===== src/rtl/ps2_pkg.sv =====
// Shared PS/2 definitions: host-transmit state encoding, command bytes and
// the receive-side key codes used by the direction decoder.
package ps2_pkg;

    typedef enum logic [2:0] {
        IDLE,
        INHIBIT,
        START,
        SEND,
        WAIT_ACK,
        DONE,
        ERROR
    } tx_state_t;

    localparam logic [7:0] PS2_CMD_RESET   = 8'hFF;
    localparam logic [7:0] PS2_CMD_SET_LED = 8'hED;
    localparam logic [7:0] PS2_CMD_ENABLE  = 8'hF4;
    localparam logic [7:0] PS2_ACK         = 8'hFA;

    localparam logic [7:0] KEY_UP    = 8'h75;
    localparam logic [7:0] KEY_LEFT  = 8'h6B;
    localparam logic [7:0] KEY_DOWN  = 8'h72;
    localparam logic [7:0] KEY_RIGHT = 8'h74;

    // Bits still to shift after the start bit: data LSB first, odd parity, stop.
    function automatic logic [9:0] ps2_frame(input logic [7:0] data);
        return {1'b1, ~^data, data};
    endfunction

endpackage


===== src/rtl/ps2_sync_edge.sv =====
// Two-flop synchronizer for one raw PS/2 line, plus a falling-edge detector
// on the synchronized value.
module ps2_sync_edge (
    input  logic VGA_clk,
    input  logic reset,
    input  logic din,
    output logic level,
    output logic fall
);

    // [0] first sync flop, [1] synced current value, [2] synced previous value
    logic [2:0] sync_q;

    // NOTE: sequential state is updated with non-blocking assignments only, so
    // every flop samples the pre-edge value of its neighbour and the chain
    // really is three stages deep.
    always_ff @(posedge VGA_clk) begin
        if (reset) begin
            // Idle lines are pulled high; resetting to 1 avoids a phantom edge.
            sync_q <= 3'b111;
        end else begin
            sync_q <= {sync_q[1:0], din};
        end
    end

    assign level = sync_q[1];
    assign fall  = sync_q[2] & ~sync_q[1];

endmodule


===== src/rtl/ps2_host_tx.sv =====
// Host-to-device PS/2 transmitter: request-to-send, clocked-out frame driven
// by the device clock, ACK check and watchdog on the open-drain lines.
module ps2_host_tx
    import ps2_pkg::*;
#(
    parameter int CLK_FREQ_HZ       = 25000000,
    parameter int INHIBIT_CYCLES    = 3000,
    parameter int START_HOLD_CYCLES = 50,
    parameter int TIMEOUT_CYCLES    = 375000
) (
    input  logic       VGA_clk,
    input  logic       reset,
    input  logic [7:0] tx_data,
    input  logic       tx_valid,
    output logic       tx_ready,
    output logic       tx_done,
    output logic       tx_error,
    output logic       busy,
    input  logic       ps2_clk_in,
    input  logic       ps2_data_in,
    output logic       ps2_clk_oe,
    output logic       ps2_data_oe
);

    // The device needs at least 100 us of inhibit; never go below that floor.
    localparam int MIN_INHIBIT = CLK_FREQ_HZ / 10000;
    localparam int INHIBIT_EFF = (INHIBIT_CYCLES > MIN_INHIBIT) ? INHIBIT_CYCLES : MIN_INHIBIT;
    localparam int CNT_MAX_A   = (INHIBIT_EFF > START_HOLD_CYCLES) ? INHIBIT_EFF : START_HOLD_CYCLES;
    localparam int CNT_MAX     = (TIMEOUT_CYCLES > CNT_MAX_A) ? TIMEOUT_CYCLES : CNT_MAX_A;
    localparam int CNT_W       = $clog2(CNT_MAX + 1);

    localparam logic [CNT_W-1:0] INHIBIT_LAST = CNT_W'(INHIBIT_EFF - 1);
    localparam logic [CNT_W-1:0] HOLD_LAST    = CNT_W'(START_HOLD_CYCLES - 1);
    localparam logic [CNT_W-1:0] TIMEOUT_LAST = CNT_W'(TIMEOUT_CYCLES - 1);

    tx_state_t        state, state_n;
    logic [CNT_W-1:0] cnt, cnt_n;
    logic [3:0]       bit_cnt, bit_cnt_n;
    logic [9:0]       shreg, shreg_n;
    logic             data_oe_q, data_oe_n;

    logic clk_fall;
    logic clk_level_unused;
    logic data_level;
    logic data_fall_unused;

    ps2_sync_edge u_clk_sync (
        .VGA_clk (VGA_clk),
        .reset   (reset),
        .din     (ps2_clk_in),
        .level   (clk_level_unused),
        .fall    (clk_fall)
    );

    ps2_sync_edge u_data_sync (
        .VGA_clk (VGA_clk),
        .reset   (reset),
        .din     (ps2_data_in),
        .level   (data_level),
        .fall    (data_fall_unused)
    );

    always_ff @(posedge VGA_clk) begin
        if (reset) begin
            state     <= IDLE;
            cnt       <= '0;
            bit_cnt   <= '0;
            shreg     <= '0;
            data_oe_q <= 1'b0;
        end else begin
            state     <= state_n;
            cnt       <= cnt_n;
            bit_cnt   <= bit_cnt_n;
            shreg     <= shreg_n;
            data_oe_q <= data_oe_n;
        end
    end

    // NOTE: every variable gets its hold value first, so no branch below can
    // leave one unassigned and infer a latch.
    always_comb begin
        state_n   = state;
        cnt_n     = cnt;
        bit_cnt_n = bit_cnt;
        shreg_n   = shreg;
        data_oe_n = data_oe_q;

        case (state)
            IDLE: begin
                cnt_n     = '0;
                bit_cnt_n = '0;
                data_oe_n = 1'b0;
                if (tx_valid) begin
                    shreg_n = ps2_frame(tx_data);
                    state_n = INHIBIT;
                end
            end

            INHIBIT: begin
                if (cnt == INHIBIT_LAST) begin
                    cnt_n   = '0;
                    state_n = START;
                end else begin
                    cnt_n = cnt + 1'b1;
                end
            end

            START: begin
                if (cnt == HOLD_LAST) begin
                    cnt_n     = '0;
                    bit_cnt_n = '0;
                    data_oe_n = 1'b1;   // keep the start bit on the line
                    state_n   = SEND;
                end else begin
                    cnt_n = cnt + 1'b1;
                end
            end

            SEND: begin
                if (clk_fall) begin
                    cnt_n     = '0;
                    data_oe_n = ~shreg[0];
                    shreg_n   = {1'b0, shreg[9:1]};
                    bit_cnt_n = bit_cnt + 1'b1;
                    if (bit_cnt == 4'd9) begin
                        state_n = WAIT_ACK;
                    end
                end else if (cnt == TIMEOUT_LAST) begin
                    state_n = ERROR;
                end else begin
                    cnt_n = cnt + 1'b1;
                end
            end

            WAIT_ACK: begin
                data_oe_n = 1'b0;
                if (clk_fall) begin
                    cnt_n   = '0;
                    state_n = data_level ? ERROR : DONE;
                end else if (cnt == TIMEOUT_LAST) begin
                    state_n = ERROR;
                end else begin
                    cnt_n = cnt + 1'b1;
                end
            end

            DONE, ERROR: begin
                cnt_n     = '0;
                data_oe_n = 1'b0;
                state_n   = IDLE;
            end

            default: begin
                state_n = IDLE;
            end
        endcase
    end

    assign tx_ready    = (state == IDLE);
    assign busy        = (state != IDLE);
    assign tx_done     = (state == DONE);
    assign tx_error    = (state == ERROR);
    assign ps2_clk_oe  = (state == INHIBIT) || (state == START);
    assign ps2_data_oe = (state == START) || ((state == SEND) && data_oe_q);

endmodule


===== config.mk =====
export PLATFORM = ihp-sg13g2
export DESIGN_NAME = ps2_host_tx
export DESIGN_NICKNAME = d
export VERILOG_FILES = /design/src/rtl/ps2_pkg.sv /design/src/rtl/ps2_sync_edge.sv /design/src/rtl/ps2_host_tx.sv
export SDC_FILE = /design/constraint.sdc
export NUM_CORES = 1
export LEC_CHECK = 0
export BUFFER_PORTS_ARGS = -buffer_cell sg13g2_buf_2
export CAP_MARGIN = 20
export CORE_MARGIN = 20
export CORE_UTILIZATION = 60
export DETAILED_ROUTE_END_ITERATION = 6
export GPL_TIMING_DRIVEN = 1
export PLACE_DENSITY = 0.78
export SLEW_MARGIN = 20
export SYNTH_ARGS = -nofsm -noshare
export SYNTH_HDL_FRONTEND = slang
export SYNTH_SLANG_ARGS = --single-unit

===== constraint.sdc =====
create_clock -name VGA_clk -period 1.6 [get_ports VGA_clk]
set_input_delay 0.32 -clock VGA_clk [delete_from_list [all_inputs] [get_ports VGA_clk]]
set_output_delay 0.32 -clock VGA_clk [all_outputs]
set_load 0.03 [all_outputs]

==> flow_metrics.env, run 1 <==
export IMPL_status="completed"
export IMPL_finalSetupTns_ps=0
export IMPL_p_leak_nw=126.2
export IMPL_cts_made_buffers=9
export IMPL_use_metal2_pct=16.87
export IMPL_placedCellCount=356
export IMPL_nNetsFinal=380
export IMPL_gp_congestion=0.4840
export IMPL_cap_violations=0
export IMPL_finalPower_mw=2.205
export IMPL_dp_hpwl_um=5551
export IMPL_reg2reg_to="cnt[0]"
export IMPL_synth_seq_area_share_pct=46.84
export IMPL_ir_drop_mv=4.918
export IMPL_ant_nets=0
export IMPL_syn_inst=294
export IMPL_ctsHoldBuffers=0
export IMPL_r2r_slack_ps=200
export IMPL_numPortBuffers=18
export IMPL_cp_max_fo=7
export IMPL_track_usage_pct=6.643
export IMPL_reg2reg_depth=7
export IMPL_start_util_pct=65.13
export IMPL_antenna_cells=0
export IMPL_fin_crit_sh_pct=91.20
export IMPL_vias=2115
export IMPL_max_slew_margin_pct=88.09
export IMPL_final_cell_mix="nor2_1, dfrbpq_1, tiehi, nand2_1, a21oi_1"
export IMPL_core_area_um2=6744
export IMPL_drt_iter0_drc=91
export IMPL_crit_required_ps=1280
export IMPL_chipHeight_um=125.6
export IMPL_cts_setup_buffers=0
export IMPL_cts_root_buf="buf_4"
export IMPL_crit_buf_inv=2
export IMPL_grt_pass1_wl_um=12050
export IMPL_hold_viol_final=0
export IMPL_pre_cts_slack_ps=234.5
export IMPL_drt_pre_antenna_iters=4
export IMPL_max_freq_mhz=685.3
export IMPL_skew_ps=8.768
export IMPL_wl_per_cell_um=19.32
export IMPL_die_x_um=125.6
export IMPL_regToRegStartpoint="state[1]"
export IMPL_p_per_area_nw_per_um2=439.5
export IMPL_rows=21
export IMPL_clk_pin_slew_ps=50
export IMPL_hold_depth=2
export IMPL_critPathMaxStageDelay_ps=220
export IMPL_critical_path_cell_chain="buf_1, nand2_1, nor2_2, a21o_1, buf_2"
export IMPL_cp_num_cells=5
export IMPL_maxSlewViolCount=0
export IMPL_finish_utilization_pct=74.39
export IMPL_fin_ws_ps=140.8
export IMPL_cts_sinks=42
export IMPL_path_class="reg2out"
export IMPL_postPlaceCellArea_um2=4850
export IMPL_rsz0062_at_grt="no"
export IMPL_overflow=0
export IMPL_yosysUniqueCellTypes=28
export IMPL_cp_data_arrival_time_ps=1140
export IMPL_via_per_inst=5.701
export IMPL_grt_pass1_vias=2165
export IMPL_clk_latency_ps=230
export IMPL_cts_max_path_buffers=2
export IMPL_startpoint="state[1]"
export IMPL_htreeDepth=3
export IMPL_cts_tree="done"
export IMPL_cp_end_kind="output port"
export IMPL_syn_area_um2=4393
export IMPL_ios=19
export IMPL_finalSetupViolations=0
export IMPL_layout_drive_gt1_share_pct=8.625
export IMPL_avgSynthCellArea_um2=14.94
export IMPL_slowest_stage="dfrbpq_1"
export IMPL_final_area_um2=5017
export IMPL_endpoint="ps2_data_oe"
export IMPL_fin_cells=371
export IMPL_use_metal3_pct=10.49
export IMPL_synthToLayoutAreaGrowth_pct=14.21
export IMPL_grt_busiest_layer="Metal2"
export IMPL_cpLargestDelayFamily="simple AND/OR/NAND/NOR gates"
export IMPL_antenna_found_initial=0
export IMPL_drv_fanout=0
export IMPL_tightest_slew_ps=298.5
export IMPL_dieArea_um2=15770
export IMPL_yosysWarnings=1
export IMPL_drc=0
export IMPL_use_metal4_pct=0
export IMPL_startpoint_type="flop"
export IMPL_drt_total_wl_um=7166
export IMPL_fin_crit_ps=1459
export IMPL_hold_path_class="in2reg"
export IMPL_nWellTaps=0
export IMPL_grt_max_degree=9
export IMPL_synth_seq_cells=42
export IMPL_hold_ws_ps=258.3
## layer usage
layer   vias up  wire length, um  share of wire, %
Metal4        3              275               3.8
Metal1     1130                -                 -
Metal3       61             3186                44
Metal2      921             3689                51
Metal5        -               14              0.20
## worst reg2reg max path: cells and delay by family (launching register included)
kind            cells  stage delay (ps)
compound gates      1              160
xor+xnor            1              140
buf+inv             1              140
simple gates        4              620
flops               1              210
## where the power goes
group          switching, mW  internal (mW)
clock network          0.250          0.218
logic                  0.164         0.0929
registers             0.0192           1.46
## worst min-delay path by stage
stage	startpoint	endpoint	slack, ps
finish	ps2_data_in	u_data_sync.sync_q[0]	260
global route	ps2_data_in	u_data_sync.sync_q[0]	240
CTS	ps2_data_in	u_data_sync.sync_q[0]	250
detailed placement	u_clk_sync.sync_q[0]	u_clk_sync.sync_q[1]	280
global placement	shreg[0]	data_oe_q	280
floorplan	shreg[0]	data_oe_q	260
## area by class of cell
type / count / area (um2)
Clock inverter: 6 / 32.66
Clock buffer: 9 / 130.6
Timing Repair Buffer: 34 / 283.0
Tie cell: 42 / 304.8
Inverter: 9 / 48.99
Fill cell: 327 / 1727
Multi-Input combinational cell: 229 / 2159
Sequential cell: 42 / 2058
## flip-flops by register name, summed over array words and instances (netlist names)
name and cells:
cnt 19, shreg 10, bit_cnt 4, state 3, u_clk_sync.sync_q 3, u_data_sync.sync_q 2, data_oe_q 1
## cell usage after synthesis, drive strengths merged
master | n | area [um2]
nor4 | 4 | 65.32
or2 | 9 | 81.65
or4 | 2 | 29.03
a21oi | 31 | 281.2
nand4 | 8 | 87.09
and2 | 5 | 45.36
a22oi | 4 | 43.39
buf | 13 | 123.4
a221oi | 1 | 14.52
tiehi | 1 | 7.258
nor2 | 43 | 312.1
o21ai | 15 | 136.1
dfrbpq | 42 | 2058
inv | 9 | 48.99
mux2 | 1 | 18.14
nor3 | 10 | 90.72
nand3b | 1 | 12.70
nand3 | 14 | 127.0
xor2 | 12 | 174.2
nor2b | 7 | 63.50
nand2 | 41 | 297.6
xnor2 | 13 | 188.7
or3 | 1 | 12.70
a21o | 2 | 25.40
and3 | 1 | 12.70
nand2b | 4 | 36.29
## what timing repair did
item | CTS | global route
hold endpoints to repair | 0 | 0
resized for setup | 0 | 1
endpoints found under the setup margin | 0 | 1
## cell families (layout without fill, tap and decap cells)
group / after synthesis / after routing / synth area share [%]
buffers and inverters: 22 / 58 / 3.924
AO/OA/AOI/OAI: 53 / 53 / 11.40
flip-flops: 42 / 42 / 46.84
multiplexers: 1 / 1 / 0.4131
AND/OR/NAND/NOR: 150 / 150 / 29.00
other: 1 / 42 / 0.1652
XOR/XNOR: 25 / 25 / 8.261
(Power assumes the default switching activity.)
==> inputs of run 2 (changes only) <==
--- a/config.mk
+++ b/config.mk
@@ -8,10 +8,12 @@
 export BUFFER_PORTS_ARGS = -buffer_cell sg13g2_buf_2
 export CAP_MARGIN = 20
 export CORE_MARGIN = 20
-export CORE_UTILIZATION = 60
+export CORE_UTILIZATION = 61
+export CTS_BUF_LIST = sg13g2_buf_8
+export CTS_CLUSTER_SIZE = 6
 export DETAILED_ROUTE_END_ITERATION = 6
 export GPL_TIMING_DRIVEN = 1
-export PLACE_DENSITY = 0.78
+export PLACE_DENSITY = 0.79
 export SLEW_MARGIN = 20
 export SYNTH_ARGS = -nofsm -noshare
 export SYNTH_HDL_FRONTEND = slang
==> flow_metrics.env, run 2 (synthesis results as in run 1) <==
export IMPL_finalPower_mw=2.443
export IMPL_mostFrequentLayoutCell="nor2_1"
export IMPL_grt_busiest_layer="Metal2"
export IMPL_reg_largest_list="cnt: 19 flops, shreg: 10 flops, bit_cnt: 4 flops"
export IMPL_clk_pin_slew_ps=30
export IMPL_drc=0
export IMPL_fin_crit_ps=1472
export IMPL_switching_share_pct=18.81
export IMPL_p_int_mw=1.983
export IMPL_finalSetupViolations=0
export IMPL_largest_register_ffs=19
export IMPL_skew_ps=4.727
export IMPL_max_freq_mhz=679.6
export IMPL_regMostFlops="cnt"
export IMPL_vias=2116
export IMPL_p_clk_share_pct=28.5
export IMPL_ios=19
export IMPL_n_fill_cell=306
export IMPL_ir_drop_mv=3.213
export IMPL_synthToLayoutAreaGrowth_pct=15.94
export IMPL_use_metal4_pct=0
export IMPL_fin_crit_sh_pct=91.97
export IMPL_antenna_cells=0
export IMPL_placedCellCount=356
export IMPL_postPlaceCellArea_um2=4848
export IMPL_multi_input_comb_area_um2=2156
export IMPL_dp_hpwl_um=5733
export IMPL_p_seq_share_pct=60.9
export IMPL_ant_nets=0
export IMPL_start_util_pct=65.50
export IMPL_antenna_found_initial=0
export IMPL_dieArea_um2=15590
export IMPL_maxSlewViolCount=0
export IMPL_core_area_um2=6706
export IMPL_chipHeight_um=124.9
export IMPL_gp_congestion=0.4812
export IMPL_rsz0062_at_grt="no"
export IMPL_cap_violations=0
export IMPL_cp_max_fo=6
export IMPL_p_leak_nw=124.4
export IMPL_track_usage_pct=6.881
export IMPL_startpoint_type="flop"
export IMPL_cts_repair_resize_count=0
export IMPL_final_area_um2=5093
export IMPL_grt_pass1_vias=2067
export IMPL_pre_cts_slack_ps=230.9
export IMPL_rows=21
export IMPL_combPwrFrac_pct=10.7
export IMPL_crit_required_ps=1280
export IMPL_hold_viol_final=0
export IMPL_drt_pre_antenna_iters=4
export IMPL_cp_data_arrival_time_ps=1150
export IMPL_finish_utilization_pct=75.95
export IMPL_path_class="reg2out"
export IMPL_via_per_inst=5.704
export IMPL_regArea_um2=2058
export IMPL_cts_sinks=42
export IMPL_fin_ws_ps=128.4
export IMPL_cts_setup_buffers=0
export IMPL_drt_total_wl_um=7384
export IMPL_numPortBuffers=18
export IMPL_hold_path_class="reg2reg"
export IMPL_tightest_slew_ps=322.9
export IMPL_drt_iter0_drc=159
export IMPL_cp_end_kind="output port"
export IMPL_nNetsFinal=380
export IMPL_max_slew_margin_pct=87.12
export IMPL_nWellTaps=0
export IMPL_cts_max_path_buffers=2
export IMPL_drv_fanout=0
export IMPL_overflow=0
export IMPL_fin_cells=371
export IMPL_clk_latency_ps=170
export IMPL_cts_tree="done"
export IMPL_grt_pass1_wl_um=12070
export IMPL_layout_drive_gt1_share_pct=8.086
export IMPL_htreeDepth=3
export IMPL_switchingPower_mw=0.4594
export IMPL_use_metal2_pct=17.58
export IMPL_cts_made_buffers=9
export IMPL_p_per_area_nw_per_um2=479.6
export IMPL_finalSetupTns_ps=0
export IMPL_wl_per_cell_um=19.90
export IMPL_ctsHoldBuffers=0
export IMPL_die_x_um=124.9
export IMPL_status="completed"
export IMPL_use_metal3_pct=10.80
export IMPL_grt_max_degree=9
export IMPL_cts_root_buf="buf_8"
export IMPL_hold_ws_ps=286.4
export IMPL_final_cell_mix="nor2_1, dfrbpq_1, tiehi, nand2_1, a21oi_1"
-- run 2: worst paths after layout --
| check | end | slack, ps | cells past startpoint | from |
|---|---|---|---|---|
| worst min register to register | u_data_sync.sync_q[1] | 290 | 1 | u_data_sync.sync_q[0] |
| worst max register to register | cnt[11] | 190 | 6 | cnt[16] |
| worst max-delay path | ps2_data_oe | 130 | 5 | state[1] |
| worst min-delay path | u_data_sync.sync_q[1] | 290 | 1 | u_data_sync.sync_q[0] |
-- run 2: worst max-delay path: stages, from the launching register on --
cell and delay [ps]:
dfrbpq_1 230, buf_1 160, nand2_1 120, nor2_1 180, a21o_1 160, buf_2 120
-- run 2: layer usage --
layer	share of wire, %	wire [um]
Metal2	54	4006
Metal3	42	3115
Metal4	3.4	253
Metal5	0.12	9
-- run 2: cell type report --
| cell class | instances | share of cell area [%] |
|---|---|---|
| clock inverter | 6 | 0.6413 |
| multi-input combinational | 229 | 42.32 |
| sequential | 42 | 40.40 |
| inverter | 9 | 0.9619 |
| tie | 42 | 5.985 |
| clock buffer | 9 | 4.168 |
| timing repair buffer | 34 | 5.522 |
-- run 2: power by group through the flow --
| stage | Clock [mW] | Combinational, mW | Sequential [mW] |
|---|---|---|---|
| 2_1_floorplan | 0 | 0.193 | 1.49 |
| 3_3_place_gp | 0 | 0.253 | 1.50 |
| 3_5_place_dp | 0 | 0.257 | 1.50 |
| 4_1_cts | 0.715 | 0.259 | 1.49 |
| 5_1_grt | 0.749 | 0.292 | 1.49 |
| 6_report | 0.696 | 0.260 | 1.49 |
==> inputs of run 3 (changes only) <==
--- a/config.mk
+++ b/config.mk
@@ -8,13 +8,14 @@
 export BUFFER_PORTS_ARGS = -buffer_cell sg13g2_buf_2
 export CAP_MARGIN = 20
 export CORE_MARGIN = 20
-export CORE_UTILIZATION = 61
+export CORE_UTILIZATION = 66
 export CTS_BUF_LIST = sg13g2_buf_8
 export CTS_CLUSTER_SIZE = 6
 export DETAILED_ROUTE_END_ITERATION = 6
 export GPL_TIMING_DRIVEN = 1
-export PLACE_DENSITY = 0.79
+export PLACE_DENSITY = 0.85
 export SLEW_MARGIN = 20
 export SYNTH_ARGS = -nofsm -noshare
 export SYNTH_HDL_FRONTEND = slang
+export SYNTH_HIERARCHICAL = 1
 export SYNTH_SLANG_ARGS = --single-unit
==> constraint.sdc (replaced) <==
create_clock -name VGA_clk -period 1.9 [get_ports VGA_clk]
set_input_delay 0.38 -clock VGA_clk [delete_from_list [all_inputs] [get_ports VGA_clk]]
set_output_delay 0.38 -clock VGA_clk [all_outputs]
set_load 0.03 [all_outputs]
==> flow_metrics.env, run 3 <==
export IMPL_status="completed"
export IMPL_cts_max_path_buffers=2
export IMPL_critPathMaxStageDelay_ps=320
export IMPL_fin_crit_ps=1560
export IMPL_p_per_area_nw_per_um2=412.3
export IMPL_drv_fanout=0
export IMPL_grt_max_degree=9
export IMPL_via_per_inst=5.745
export IMPL_drt_pre_antenna_iters=4
export IMPL_vias=2143
export IMPL_regArea_um2=2058
export IMPL_dp_hpwl_um=5598
export IMPL_ctsHoldBuffers=0
export IMPL_final_cell_mix="nor2_1, dfrbpq_1, tiehi, nor3_1, xnor2_1"
export IMPL_gp_congestion=0.4756
export IMPL_ios=19
export IMPL_start_util_pct=69.26
export IMPL_clk_latency_ps=170
export IMPL_skew_ps=2.027
export IMPL_dieArea_um2=15050
export IMPL_drt_total_wl_um=7493
export IMPL_ir_drop_mv=3.964
export IMPL_drt_iter0_drc=75
export IMPL_overflow=0
export IMPL_hold_viol_final=0
export IMPL_avgSynthCellArea_um2=15.14
export IMPL_finalPower_mw=2.154
export IMPL_finalSetupViolations=0
export IMPL_numPortBuffers=18
export IMPL_syn_area_um2=4512
export IMPL_r2r_slack_ps=340
export IMPL_largest_register_ffs=19
export IMPL_cp_end_kind="flop"
export IMPL_synthToLayoutAreaGrowth_pct=15.80
export IMPL_grt_pass1_vias=2227
export IMPL_critical_path_cell_chain="or4_1, or4_1, or3_1, a221oi_1, mux2_1, a21oi_1"
export IMPL_cts_tree="done"
export IMPL_cp_max_fo=5
export IMPL_antenna_found_initial=0
export IMPL_slowest_stage="a221oi_1"
export IMPL_fin_crit_sh_pct=82.11
export IMPL_startpoint_type="flop"
export IMPL_max_slew_margin_pct=85.53
export IMPL_nWellTaps=0
export IMPL_cts_sinks=42
export IMPL_crit_top_cell="or4_1"
export IMPL_htreeDepth=3
export IMPL_die_x_um=122.7
export IMPL_cp_data_arrival_time_ps=1610
export IMPL_track_usage_pct=7.374
export IMPL_yosysWarnings=5
export IMPL_reg_largest_list="cnt: 19 flops, shreg: 10 flops, bit_cnt: 4 flops"
export IMPL_cts_root_buf="buf_8"
export IMPL_cts_setup_buffers=0
export IMPL_antenna_cells=0
export IMPL_rsz0062_at_grt="no"
export IMPL_postPlaceCellArea_um2=4981
export IMPL_wl_per_cell_um=20.09
export IMPL_tightest_slew_ps=362.9
export IMPL_ant_nets=0
export IMPL_regMostFlops="cnt"
export IMPL_mostFrequentLayoutCell="nor2_1"
export IMPL_rows=21
export IMPL_hold_path_class="reg2reg"
export IMPL_path_class="reg2reg"
export IMPL_final_area_um2=5225
export IMPL_cts_made_buffers=9
export IMPL_cap_violations=0
export IMPL_core_area_um2=6516
export IMPL_layout_drive_gt1_share_pct=7.239
export IMPL_drc=0
export IMPL_maxSlewViolCount=0
export IMPL_chipHeight_um=122.7
export IMPL_syn_inst=298
export IMPL_crit_required_ps=1950
export IMPL_p_leak_nw=105.8
export IMPL_multi_input_comb_area_um2=2273
export IMPL_grt_pass1_wl_um=12780
export IMPL_n_fill_cell=281
export IMPL_clk_pin_slew_ps=30
export IMPL_max_freq_mhz=641.0
export IMPL_cts_repair_resize_count=0
export IMPL_finalSetupTns_ps=0
export IMPL_nNetsFinal=382
-- run 3: path summary, 6_finish.rpt --
kind,startpoint,end,depth (start not counted)
worst max-delay path,cnt[10],bit_cnt[2],6
worst min register to register,u_clk_sync/sync_q[0],u_clk_sync/sync_q[1],1
worst max register to register,cnt[10],bit_cnt[2],6
worst min-delay path,u_clk_sync/sync_q[0],u_clk_sync/sync_q[1],1
-- run 3: per-layer routing --
layer / part of all wire (%) / track usage, % / up-vias / wire, um
Metal1: - / - / 1156 / -
Metal2: 54 / 19.00 / 936 / 4012
Metal3: 43 / 11.35 / 51 / 3259
Metal4: 2.9 / 0.1236 / 0 / 221
Metal5: 0 / 0 / - / 0
-- run 3: area by class of cell --
cell class	count	share of cell area [%]
clock buffers	9	4.063
clock inverters	6	0.6250
inverters	12	1.250
multi-input cells	228	43.51
flip-flops and latches	42	39.38
tie cells	42	5.833
repair buffers	34	5.347
-- run 3: power by group --
group | switching [mW] | internal [mW]
Combinational | 0.179 | 0.107
Clock | 0.239 | 0.357
Sequential | 0.0213 | 1.25
Total | 0.439 | 1.72
-- run 3: per-stage QoR --
step | utilization, % | setup slack, ps | std cells | hold slack, ps
after CTS | 80.20 | 355.8 | 373 | 290.0
after floorplan | - | 459.9 | 337 | 266.4
after global placement | 76.44 | 406.7 | 358 | 271.5
final | 80.20 | 339.8 | 373 | 283.5
after detailed placement | 76.44 | 377.6 | 358 | 276.2
after global routing | 80.20 | 227.2 | 373 | 302.0
-- run 3: critical path, delay by kind of cell (launching register included) --
kind | cells | cell delay [ps]
compound gates | 2 | 390
simple gates | 3 | 610
mux | 1 | 240
flops | 1 | 190
